## src/rtl/adder_pkg.sv

```systemverilog
// Shared definitions for adder controllers: FSM state encoding and index sizing.
package adder_pkg;

   typedef enum logic [1:0] {
      IDLE = 2'd0,
      RUN  = 2'd1,
      DONE = 2'd2
   } adder_state_t;

   // A single-word operand still needs a 1-bit index register.
   function automatic int idx_width(input int n);
      return (n > 1) ? $clog2(n) : 1;
   endfunction

endpackage

```

## src/rtl/ripple_carry_adder.sv

```systemverilog
// Combinational DATA_WIDTH-bit ripple-carry adder with optional signed-overflow output.
module ripple_carry_adder #(
   parameter int DATA_WIDTH     = 16,
   parameter bit OVERFLOW_LOGIC = 1'b1
) (
   input  logic [DATA_WIDTH-1:0] i_a,
   input  logic [DATA_WIDTH-1:0] i_b,
   input  logic                  i_cin,
   output logic [DATA_WIDTH-1:0] o_sum,
   output logic                  o_cout,
   output logic                  o_ovf
);

   logic [DATA_WIDTH:0] w_c;

   assign w_c[0] = i_cin;

   for (genvar g = 0; g < DATA_WIDTH; g++) begin : g_fa
      assign o_sum[g]   = i_a[g] ^ i_b[g] ^ w_c[g];
      assign w_c[g+1]   = (i_a[g] & i_b[g]) | (w_c[g] & (i_a[g] ^ i_b[g]));
   end

   assign o_cout = w_c[DATA_WIDTH];

   // Overflow: carry into the MSB disagrees with carry out of it.
   if (OVERFLOW_LOGIC) begin : g_ovf
      assign o_ovf = w_c[DATA_WIDTH] ^ w_c[DATA_WIDTH-1];
   end else begin : g_no_ovf
      assign o_ovf = 1'b0;
   end

endmodule

```

## src/rtl/multiword_add_sequencer.sv

```systemverilog
// Word-serial W-bit add/subtract: one DATA_WIDTH adder reused over NUM_WORDS cycles,
// with valid/ready handshakes on both the request and the result.
module multiword_add_sequencer
   import adder_pkg::*;
#(
   parameter int DATA_WIDTH = 16,
   parameter int NUM_WORDS  = 4
) (
   input  logic                           clk,
   input  logic                           rst,
   input  logic                           in_valid,
   output logic                           in_ready,
   input  logic [DATA_WIDTH*NUM_WORDS-1:0] A,
   input  logic [DATA_WIDTH*NUM_WORDS-1:0] B,
   input  logic                           sub,
   output logic                           out_valid,
   input  logic                           out_ready,
   output logic [DATA_WIDTH*NUM_WORDS-1:0] S,
   output logic                           CF,
   output logic                           OF,
   output logic                           busy
);

   localparam int W     = DATA_WIDTH * NUM_WORDS;
   localparam int IDX_W = idx_width(NUM_WORDS);
   localparam logic [IDX_W-1:0] LAST_IDX = IDX_W'(NUM_WORDS - 1);

   adder_state_t r_state;
   adder_state_t w_state_nxt;

   logic [W-1:0]          r_a;
   logic [W-1:0]          r_b;
   logic                  r_carry;
   logic [IDX_W-1:0]      r_idx;
   logic [DATA_WIDTH-1:0] r_s_words [NUM_WORDS];
   logic                  r_cf;
   logic                  r_of;

   logic                  w_accept;
   logic                  w_last;
   logic [DATA_WIDTH-1:0] w_a_words [NUM_WORDS];
   logic [DATA_WIDTH-1:0] w_b_words [NUM_WORDS];
   logic [DATA_WIDTH-1:0] w_a_word;
   logic [DATA_WIDTH-1:0] w_b_word;
   logic [DATA_WIDTH-1:0] w_sum;
   logic                  w_cout;
   logic                  w_ovf;

   for (genvar g = 0; g < NUM_WORDS; g++) begin : g_words
      assign w_a_words[g]                      = r_a[g*DATA_WIDTH +: DATA_WIDTH];
      assign w_b_words[g]                      = r_b[g*DATA_WIDTH +: DATA_WIDTH];
      assign S[g*DATA_WIDTH +: DATA_WIDTH]     = r_s_words[g];
   end

   assign w_a_word = w_a_words[r_idx];
   assign w_b_word = w_b_words[r_idx];
   assign w_last   = (r_idx == LAST_IDX);
   assign CF       = r_cf;
   assign OF       = r_of;

   ripple_carry_adder #(
      .DATA_WIDTH     (DATA_WIDTH),
      .OVERFLOW_LOGIC (1'b1)
   ) u_rca (
      .i_a    (w_a_word),
      .i_b    (w_b_word),
      .i_cin  (r_carry),
      .o_sum  (w_sum),
      .o_cout (w_cout),
      .o_ovf  (w_ovf)
   );

   always_ff @(posedge clk) begin
      if (rst) begin
         r_state <= IDLE;
      end else begin
         r_state <= w_state_nxt;
      end
   end

   always_comb begin
      w_state_nxt = r_state;
      w_accept    = 1'b0;
      in_ready    = 1'b0;
      out_valid   = 1'b0;
      busy        = 1'b0;
      case (r_state)
         IDLE: begin
            in_ready = 1'b1;
            if (in_valid) begin
               w_accept    = 1'b1;
               w_state_nxt = RUN;
            end
         end
         RUN: begin
            busy = 1'b1;
            if (w_last) begin
               w_state_nxt = DONE;
            end
         end
         DONE: begin
            busy      = 1'b1;
            out_valid = 1'b1;
            if (out_ready) begin
               w_state_nxt = IDLE;
            end
         end
         default: begin
            w_state_nxt = IDLE;
         end
      endcase
   end

   // Subtraction is A + ~B + 1: invert B here and seed the carry with sub.
   always_ff @(posedge clk) begin
      if (w_accept) begin
         r_a <= A;
         r_b <= sub ? ~B : B;
      end
   end

   always_ff @(posedge clk) begin
      if (rst) begin
         r_carry <= 1'b0;
         r_idx   <= '0;
         r_cf    <= 1'b0;
         r_of    <= 1'b0;
         for (int i = 0; i < NUM_WORDS; i++) begin
            r_s_words[i] <= '0;
         end
      end else if (w_accept) begin
         r_carry <= sub;
         r_idx   <= '0;
      end else if (r_state == RUN) begin
         r_s_words[r_idx] <= w_sum;
         r_carry          <= w_cout;
         if (w_last) begin
            r_cf <= w_cout;
            r_of <= w_ovf;
         end else begin
            r_idx <= r_idx + 1'b1;
         end
      end
   end

endmodule

```

## config.mk

```make
export PLATFORM = asap7
export DESIGN_NAME = multiword_add_sequencer
export DESIGN_NICKNAME = d
export VERILOG_FILES = /design/src/rtl/adder_pkg.sv /design/src/rtl/ripple_carry_adder.sv /design/src/rtl/multiword_add_sequencer.sv
export SDC_FILE = /design/constraint.sdc
export NUM_CORES = 1
export LEC_CHECK = 0
export ABC_CLOCK_PERIOD_IN_PS = 1546
export BUFFER_PORTS_ARGS = -buffer_cell BUFx2_ASAP7_75t_R
export CAP_MARGIN = 25
export CORE_UTILIZATION = 55
export CORNER = BC
export CTS_BUF_LIST = BUFx8_ASAP7_75t_R
export DETAILED_ROUTE_END_ITERATION = 6
export GPL_TIMING_DRIVEN = 1
export PLACE_DENSITY = 0.8
export REMOVE_ABC_BUFFERS = 1
export SYNTH_ARGS = -nofsm -noshare
export SYNTH_HDL_FRONTEND = slang
export SYNTH_HIERARCHICAL = 1
export SYNTH_MINIMUM_KEEP_SIZE = 0
export SYNTH_SLANG_ARGS = --single-unit
```

## constraint.sdc

```tcl
# times in ps, capacitances in fF
create_clock -name clk -period 1546 [get_ports clk]
set_clock_uncertainty 5 [all_clocks]
set_input_delay 77.3 -clock clk [delete_from_list [all_inputs] [get_ports clk]]
set_output_delay 77.3 -clock clk [all_outputs]
set_load 1 [all_outputs]
```

==> out/metrics.cfg, run 1 <==
[setup_path]
crit_top_cell = FAx1
crit_slowest_cell = INVx1
r2r_cells = 34
critical_path.max_stage_delay_ps = 120
required_ps = 1587
rrSetupSlack_ps = 751
crit_type = flop to flop
worstPathMaxFanout = 59
cp-end-kind = flop
cp.arrival_ps = 836
worstReg2RegStart = r_idx[0]
start_kind = flop
timing.rr.end = r_s_words[3][15]

[cells_and_area]
n_antenna_cell = 0
syn2layout_area_growth_pct = 11.48
nets = 1355
finalInstanceArea_um2 = 154.7
finalNonFillerCells = 1332
layout-drive-gt1-share = 0.3882

[sta]
fin_crit_sh = 0.5140
fmax_mhz = 1258
final_max_slew_viol_count = 0
max_slew_margin = 0.1411
fin_tns_setup_ps = 0
rsz0062_at_grt = false
finalSetupViolCount = 0
hold_ws_ps = 34.67
worstMarginPinSlew_ps = 274.9
hold_viol_final = 0
finalCriticalPeriod_ps = 794.7

[drt]
routedWlPerCell_um = 1.939
wl_um = 2583
drtIter0Drc = 268
drtPass1Iterations = 3
wl_m3_um = 1205
drc = 0
vias = 9140
wl_m2_um = 983
ant_nets = 0
wl_m4_um = 261
vias_per_cell = 6.862

[clock_tree]
cts_setup_buffers = 0
numCtsBuffers = 17
clkLatencyLatePin_ps = 49
clk_pin_slew_ps = 17
ctsHtreeMaxLevel = 4
ctsResizeCount = 0
clockBufferDepth = 2
cts-root-buf = BUFx8
cts_tree = done
clock-sinks = 199
postCtsHoldBufs = 0

[power]
ir_drop_v = 0.001253
powerDensity_mw_per_mm2 = 3297
leakagePower_uw = 0.09717

[place]
gp_congestion = 0.5584
place_area_um2 = 150.3
dp_hpwl_um = 1883
dp_cells = 1303
io_buffers = 201

[synthesis]
yosys.cell_types.count = 33
async_reset_ff_frac = 0
synth_top_area_frac = 0.4182
synth.most_common_cell = DFFHQNx1
syn_area_um2 = 138.7
synth_commonest_cells = DFFHQNx1, INVx1, AO21x1
netlist_top_cells_area = DFFHQNx1, AO21x1, OA21x2
yosys.area.top_type = DFFHQNx1
syn_inst = 1059
ys_seq_elements = 199
synthFlopType = DFFHQNx1
ys_warn_count = 33
ys_seq_area_frac = 0.4182
syn_avg_cell_area_um2 = 0.1310

[die]
die_y_um = 17.88
die_area_um2 = 319.8
start_util = 0.5600
fp.dieW_um = 17.88
core_area_um2 = 247.8
row_count = 58
io_pins = 202

[job]
maxCapViolCount = 0

[global_route]
grt_max_degree = 112
grt_usage = 0.09726
overflow = 0
grt_pass1_wl_um = 4090
grt_pass1_vias = 8597

[status]
status = finished clean

[hold_path]
hold_depth = 2
holdCritStartpoint = A[2]
hold_class = input pin to flop
min_to = r_a[2]

[stage by stage]
step | worst slack (ps) | util | power [uW]
after floorplan | 547.8 | - | 371.8
after global placement | 748.4 | 0.6066 | 390.0
after detailed placement | 738.7 | 0.6066 | 391.4
after CTS | 738.9 | 0.6242 | 511.0
after global routing | 708.2 | 0.6242 | 524.2
final | 751.3 | 0.6242 | 510.0
[where the power goes]
part / switching [uW] / leakage (uW) / internal (uW)
sequential: 16.2 / 0.0310 / 229
clock: 70.5 / 0.00330 / 54.1
combinational: 71.0 / 0.0629 / 69.5
[routing by layer]
metal / track usage / up-vias / share of wire
M4: 0.02849 / 128 / 0.10
M5: 0.03650 / 0 / 0.052
M1: - / 3672 / -
M6: 0 / 0 / 0
M7: 0 / - / 0
M3: 0.1867 / 488 / 0.47
M2: 0.2264 / 4852 / 0.38
[cell type report]
cell class / count / area [um2]
multi-input cells: 630 / 66.98
inverters: 152 / 6.780
clock inverters: 12 / 1.400
well taps: 116 / 3.383
flip-flops and latches: 199 / 58.06
repair buffers: 206 / 15.09
fillers: 1340 / 93.11
clock buffers: 17 / 2.974
[worst max-delay path: cells and delay by family (launching register included)]
family	cells	cell delay, ps
compound gates	3	74
fa+ha+maj	16	324
buf+inv	15	290
flops	1	92
[sequential cells by signal (all words and copies together), names as in the netlist]
signal / flops
OF: 1
r_state: 2
r_carry: 1
r_b: 64
r_idx: 2
CF: 1
r_s_words: 64
r_a: 64
[cells in the final DEF (no fill, tap or decap), types with 26 or more instances in the layout]
cell      count
AO21x1      120
AO32x1       26
BUFx2       201
DFFHQNx1    198
INVx1       148
NAND2x1      98
NOR2x1       68
OA211x2      35
OA21x2       86
OAI21x1      38
XNOR2x2      32
XOR2x2       33
[cell families (layout without fill, tap and decap cells)]
group,count (synthesis),after routing,synth area share
compound gates,318,318,0.2342
simple gates,231,231,0.1490
buf+inv,230,387,0.09983
fa+ha+maj,16,16,0.02354
xor+xnor,65,65,0.07514
flops,199,199,0.4182
[how the worst max path moves through the flow]
stage,slack [ps],startpoint,endpoint
floorplan,548,r_idx[0],r_s_words[3][15]
global placement,748,r_idx[0],r_s_words[3][15]
detailed placement,739,r_idx[0],r_s_words[3][15]
CTS,739,r_idx[0],r_s_words[3][15]
global route,708,r_idx[0],r_s_words[3][15]
finish,751,r_idx[0],r_s_words[3][15]
No activity file was read; power rests on OpenSTA's default activity.
==> run 2, diff against run 1 <==
--- a/config.mk
+++ b/config.mk
@@ -5,10 +5,11 @@
 export SDC_FILE = /design/constraint.sdc
 export NUM_CORES = 1
 export LEC_CHECK = 0
-export ABC_CLOCK_PERIOD_IN_PS = 1546
+export ABC_AREA = 1
+export ABC_CLOCK_PERIOD_IN_PS = 643
 export BUFFER_PORTS_ARGS = -buffer_cell BUFx2_ASAP7_75t_R
 export CAP_MARGIN = 25
-export CORE_UTILIZATION = 55
+export CORE_UTILIZATION = 53
 export CORNER = BC
 export CTS_BUF_LIST = BUFx8_ASAP7_75t_R
 export DETAILED_ROUTE_END_ITERATION = 6
==> constraint.sdc (replaced) <==
# times in ps, capacitances in fF
create_clock -name clk -period 643 [get_ports clk]
set_clock_uncertainty 5 [all_clocks]
set_input_delay 32.15 -clock clk [delete_from_list [all_inputs] [get_ports clk]]
set_output_delay 32.15 -clock clk [all_outputs]
set_load 1 [all_outputs]
==> run 2 against run 1 <==
Net effect:
- the flow now finishes with violations (negative setup slack)
- power grew to 2.6 times the previous value
- first-iteration DRC count is 43% lower
- utilization is 3.1 points higher
- global-route usage is 0.64 points higher
- sequential power is 140% higher
- area after synthesis is 10% higher
- via count is 13% higher
- non-clock buffer count is 194 higher
- cell count is 24% higher
- wire length is 15% higher
- sequential cell count stayed put
- critical path type unchanged
==> out/metrics.cfg, run 2 <==
[die]
io_pins = 202
start_util = 0.5390
fp.dieW_um = 18.99
die_y_um = 18.99
die_area_um2 = 360.6
row_count = 62
core_area_um2 = 283.8

[clock_tree]
clkLatencyLatePin_ps = 53
ctsHtreeMaxLevel = 4
clk_pin_slew_ps = 17
numCtsBuffers = 17
clockBufferDepth = 2
clock-sinks = 199
cts_tree = done
cts-root-buf = BUFx8

[drt]
wl_um = 2983
drtIter0Drc = 154
drc = 0
routedWlPerCell_um = 1.802
ant_nets = 0
drtPass1Iterations = 4
vias_per_cell = 6.263
vias = 10366

[sta]
max_slew_margin = 0.1827
finalCriticalPeriod_ps = 656.1
hold_viol_final = 0
worst_slack_ps = -13.13
finalSetupViolCount = 4
fmax_mhz = 1524
rsz0062_at_grt = true
fin_crit_sh = 1.020
fin_tns_setup_ps = -50.12
final_max_slew_viol_count = 0
worstMarginPinSlew_ps = 261.5

[synthesis]
synth_commonest_cells = NAND2x1, INVx1, DFFHQNx1
synth.most_common_cell = NAND2x1
yosys.area.top_type = DFFHQNx1
netlist_top_cells_area = DFFHQNx1, NAND2x1, OAI21x1
syn_area_um2 = 153.0
yosys.cell_types.count = 21
ys_seq_area_frac = 0.3793
async_reset_ff_frac = 0
ys_seq_elements = 199
synth_top_area_frac = 0.3793
ys_warn_count = 33
syn_inst = 1184
syn_avg_cell_area_um2 = 0.1292
synthFlopType = DFFHQNx1

[power]
p_int_uw = 850.3
leakagePower_uw = 0.1148
power_frac_clock = 0.251
powerDensity_mw_per_mm2 = 7179
p_sw_frac = 0.3628
ir_drop_v = 0.002618
sequentialPowerShare = 0.433
total_power_uw = 1335
combPwrFrac = 0.315
p_sw_uw = 484.2

[setup_path]
path_buf_inv = 16
crit_top_cell = FAx1
cp.arrival_ps = 691
required_ps = 678
worstPathMaxFanout = 4
crit_family = adder cells
crit_type = flop to flop
critical_path.max_stage_delay_ps = 50
crit_slowest_cell = DFFHQNx2
cp-end-kind = flop
start_kind = flop

[place]
gp_congestion = 0.5443
io_buffers = 201
post-place-ws_ps = -30.00
dp_hpwl_um = 2175

[global_route]
overflow = 0
grt_pass1_vias = 10264
grt_max_degree = 68
grt_pass1_wl_um = 4811
grt_usage = 0.1036

[hold_path]
hold_class = input pin to flop

[cells_and_area]
finalCoreUtilization = 0.6550
top_regs = r_a (64), r_b (64), r_s_words (64)
nets = 1667
layout_commonest_cell = BUFx2
layout-drive-gt1-share = 0.3357
fillers = 1367
syn2layout_area_growth_pct = 21.52
n_antenna_cell = 0
final_cell_mix = BUFx2, NAND2x1, INVx1

[status]
violations = negative setup slack
status = finished, violations left

[job]
maxCapViolCount = 0

run 2: changes by cell type after synthesis, moves of 61 or more:
| cell | previous run | this run |
|---|---|---|
| AOI22x1 | 0 | 64 |
| OAI21x1 | 38 | 131 |
| NAND3x1 | 0 | 65 |
| OA21x2 | 86 | 1 |
| INVx1 | 147 | 231 |
| NOR2x1 | 68 | 7 |
| AO21x1 | 120 | 0 |
| NAND2x1 | 98 | 298 |
run 2: cells by family after synthesis:
group | after synthesis | synth area share
AND/OR/NAND/NOR | 380 | 0.2507
buffers and inverters | 320 | 0.1131
AO/OA/AOI/OAI | 205 | 0.1684
flip-flops | 199 | 0.3793
XOR/XNOR | 64 | 0.06709
adder cells (fa/ha/maj) | 16 | 0.02135
run 2: final cells by class:
cell class	instances	area [um2]	share of cell area
Clock buffer	17	2.974	0.01600
Sequential cell	199	58.04	0.3122
Inverter	235	10.35	0.05568
Multi-Input combinational cell	665	77.94	0.4193
Tap cell	124	3.616	0.01945
Timing Repair Buffer	400	30.15	0.1622
Clock inverter	15	2.829	0.01521
run 2: repair_timing:
| item | CTS | global route |
|---|---|---|
| hold buffers | 160 | 3 |
| gates resized for setup | 2 | 0 |
| endpoints found under the setup margin | 5 | 11 |
| pin swaps | 7 | 8 |
| setup buffers | 2 | 0 |
| hold endpoints to repair | 130 | 3 |
run 2: worst paths after layout:
kind / from / endpoint / slack, ps / cells past startpoint
max: r_idx[1] / r_s_words[2][15] / -13 / 37
min: A[44] / r_a[44] / 1 / 4
min reg2reg: r_a[60] / r_a[60] / 30 / 1
max reg2reg: r_idx[1] / r_s_words[2][15] / -13 / 37
run 2: per-stage QoR:
stage / hold WS, ps / area [um2] / instances
floorplan: 21.88 / 146.0 / 1099
global placement: 29.76 / 167.4 / 1454
detailed placement: 29.98 / 168.0 / 1458
CTS: 0.01413 / 185.7 / 1652
global route: 0.0004025 / 185.9 / 1655
finish: 1.404 / 185.9 / 1655
run 2: power by group through the flow:
stage                     clock network, uW  logic (uW)  registers, uW
after floorplan                           0         345            593
after global placement                    0         392            594
after detailed placement                  0         397            595
after CTS                               339         420            579
after global routing                    353         441            581
final                                   336         421            578
run 2: metal layers:
| metal | track usage | wire length, um | share of wire |
|---|---|---|---|
| M2 | 0.2168 | 1105 | 0.37 |
| M3 | 0.2186 | 1500 | 0.50 |
| M4 | 0.03203 | 227 | 0.076 |
| M5 | 0.03777 | 148 | 0.050 |
| M6 | 0 | 0 | 0 |
| M7 | 0 | 0 | 0 |
run 2: worst min-delay path, stage by stage:
cell and delay, ps:
BUFx2 10, BUFx2 13, NAND2x1 9, OAI21x1 6
==> run 3, diff against run 2 <==
--- a/config.mk
+++ b/config.mk
@@ -9,12 +9,15 @@
 export ABC_CLOCK_PERIOD_IN_PS = 643
 export BUFFER_PORTS_ARGS = -buffer_cell BUFx2_ASAP7_75t_R
 export CAP_MARGIN = 25
-export CORE_UTILIZATION = 53
+export CELL_PAD_IN_SITES_DETAIL_PLACEMENT = 0
+export CELL_PAD_IN_SITES_GLOBAL_PLACEMENT = 1
+export CORE_ASPECT_RATIO = 1.75
+export CORE_UTILIZATION = 42
 export CORNER = BC
 export CTS_BUF_LIST = BUFx8_ASAP7_75t_R
 export DETAILED_ROUTE_END_ITERATION = 6
 export GPL_TIMING_DRIVEN = 1
-export PLACE_DENSITY = 0.8
+export PLACE_DENSITY_LB_ADDON = 0.1
 export REMOVE_ABC_BUFFERS = 1
 export SYNTH_ARGS = -nofsm -noshare
 export SYNTH_HDL_FRONTEND = slang
==> run 3 against run 2 <==
Net effect:
- the run still ends with negative setup slack unresolved
- largest cell class unchanged
- via count fell by 5.2%
- sequential cell count unchanged
- combinational power is 1% higher
- wire length grew 4.3%
==> out/metrics.cfg, run 3 (synthesized netlist as in run 2, its figures left out) <==
[setup_path]
timing.rr.end = r_s_words[0][15]
critical_path.max_stage_delay_ps = 46
crit_slowest_cell = DFFHQNx1
cp-end-kind = flop
r2r_cells = 36
crit_type = flop to flop
crit_family = adder cells
cp.arrival_ps = 694
required_ps = 678
worstReg2RegStart = r_idx[1]
start_kind = flop
worstPathMaxFanout = 10
rrSetupSlack_ps = -16
path_buf_inv = 16
crit_top_cell = FAx1

[sta]
final_max_slew_viol_count = 0
max_slew_margin = 0.1944
worst_slack_ps = -16.49
hold_ws_ps = 2.313
rsz0062_at_grt = true
worstMarginPinSlew_ps = 257.8
fin_tns_setup_ps = -55.43
fmax_mhz = 1516
hold_viol_final = 0
finalSetupViolCount = 4
fin_crit_sh = 1.026
finalCriticalPeriod_ps = 659.5

[clock_tree]
cts_tree = done
ctsHtreeMaxLevel = 4
cts-root-buf = BUFx8
clockBufferDepth = 2
clkLatencyLatePin_ps = 52
clock-sinks = 199
numCtsBuffers = 17
clk_pin_slew_ps = 17

[global_route]
grt_pass1_vias = 9890
grt_usage = 0.08846
overflow = 0
grt_pass1_wl_um = 4973
grt_max_degree = 67

[cells_and_area]
nets = 1687
layout-drive-gt1-share = 0.3436
final_cell_mix = BUFx2, NAND2x1, INVx1
n_antenna_cell = 0
layout_commonest_cell = BUFx2
top_regs = r_a (64), r_b (64), r_s_words (64)
syn2layout_area_growth_pct = 23.07

[hold_path]
min_to = r_a[33]
hold_class = input pin to flop
hold_depth = 4
holdCritStartpoint = A[33]

[die]
die_y_um = 27.25
fp.dieW_um = 16.43
io_pins = 202
core_area_um2 = 360.7
row_count = 93
die_area_um2 = 447.6
start_util = 0.4242

[drt]
drtIter0Drc = 80
drtPass1Iterations = 4
ant_nets = 0
wl_m3_um = 1551
vias_per_cell = 5.659
wl_m4_um = 175
wl_um = 3112
wl_m2_um = 1305
drc = 0
vias = 9829
routedWlPerCell_um = 1.792

[place]
dp_hpwl_um = 2369
gp_congestion = 0.5373
io_buffers = 201

[power]
ir_drop_v = 0.002503
powerDensity_mw_per_mm2 = 7034
leakagePower_uw = 0.1153

[status]
violations = negative setup slack
status = finished, violations left

[job]
maxCapViolCount = 0

[run 3: cell count changes in the layout (fill, tap and decap cells not counted), moves of 2 or more]
| cell | before | now |
|---|---|---|
| INVx6 | 4 | 2 |
| INVx3 | 1 | 5 |
| BUFx10 | 0 | 4 |
| CKINVDCx8 | 2 | 0 |
| BUFx2 | 364 | 386 |
| BUFx6f | 8 | 3 |
| BUFx3 | 28 | 26 |
[run 3: worst max-delay path by stage]
stage | startpoint | end | cells after the start
6_report | r_idx[1] | r_s_words[0][15] | 36
5_1_grt | r_idx[1] | r_s_words[0][15] | 37
4_1_cts | r_idx[1] | r_s_words[0][15] | 36
3_5_place_dp | r_idx[1] | r_s_words[3][14] | 34
3_3_place_gp | r_idx[1] | r_s_words[1][14] | 34
2_1_floorplan | r_idx[0] | r_s_words[3][15] | 36
[run 3: worst register-to-register path, delay by kind of cell (launching register included)]
family,cells,stage delay [ps]
AOI/OAI and AO/OA,1,17
adders and majority gates,15,302
DFF,1,46
and+or+nand+nor,4,50
buffers and inverters,16,230
[run 3: cell type report]
type	instances	area (um2)
Fill cell	2047	172.4
Multi-Input combinational cell	665	77.94
Sequential cell	199	58.03
Timing Repair Buffer	420	31.77
Inverter	235	10.34
Tap cell	186	5.424
Clock buffer	18	3.149
Clock inverter	14	1.633
[run 3: layer usage]
layer	part of all wire	GRT usage	vias to the layer above
M5	0.025	0.01882	0
M7	0	0	-
M2	0.42	0.1969	5190
M6	0	0	0
M1	-	-	4255
M3	0.50	0.1866	308
M4	0.056	0.02729	76
[run 3: repair_timing]
action	in CTS	in global routing
hold buffers	185	0
pin swaps	4	0
endpoints found under the setup margin	9	15
setup buffers	1	0
resized for setup	1	0
endpoints found under the hold margin	130	0
[run 3: where the power goes]
part	internal, uW	switching [uW]
Clock	140	179
Sequential	551	27.4
Combinational	162	264
[run 3: metrics by stage]
stage / cell area [um2] / setup slack (ps) / total power (uW) / util / instances
final: 188.3 / -16.49 / 1324 / 0.5220 / 1737
after global routing: 188.3 / -64.02 / 1373 / 0.5220 / 1737
after CTS: 188.3 / -30.07 / 1338 / 0.5220 / 1737
after detailed placement: 169.9 / -44.99 / 998.3 / 0.4711 / 1519
after global placement: 169.1 / -39.74 / 994.3 / 0.4688 / 1515
after floorplan: 146.0 / -196.0 / 937.4 / - / 1099
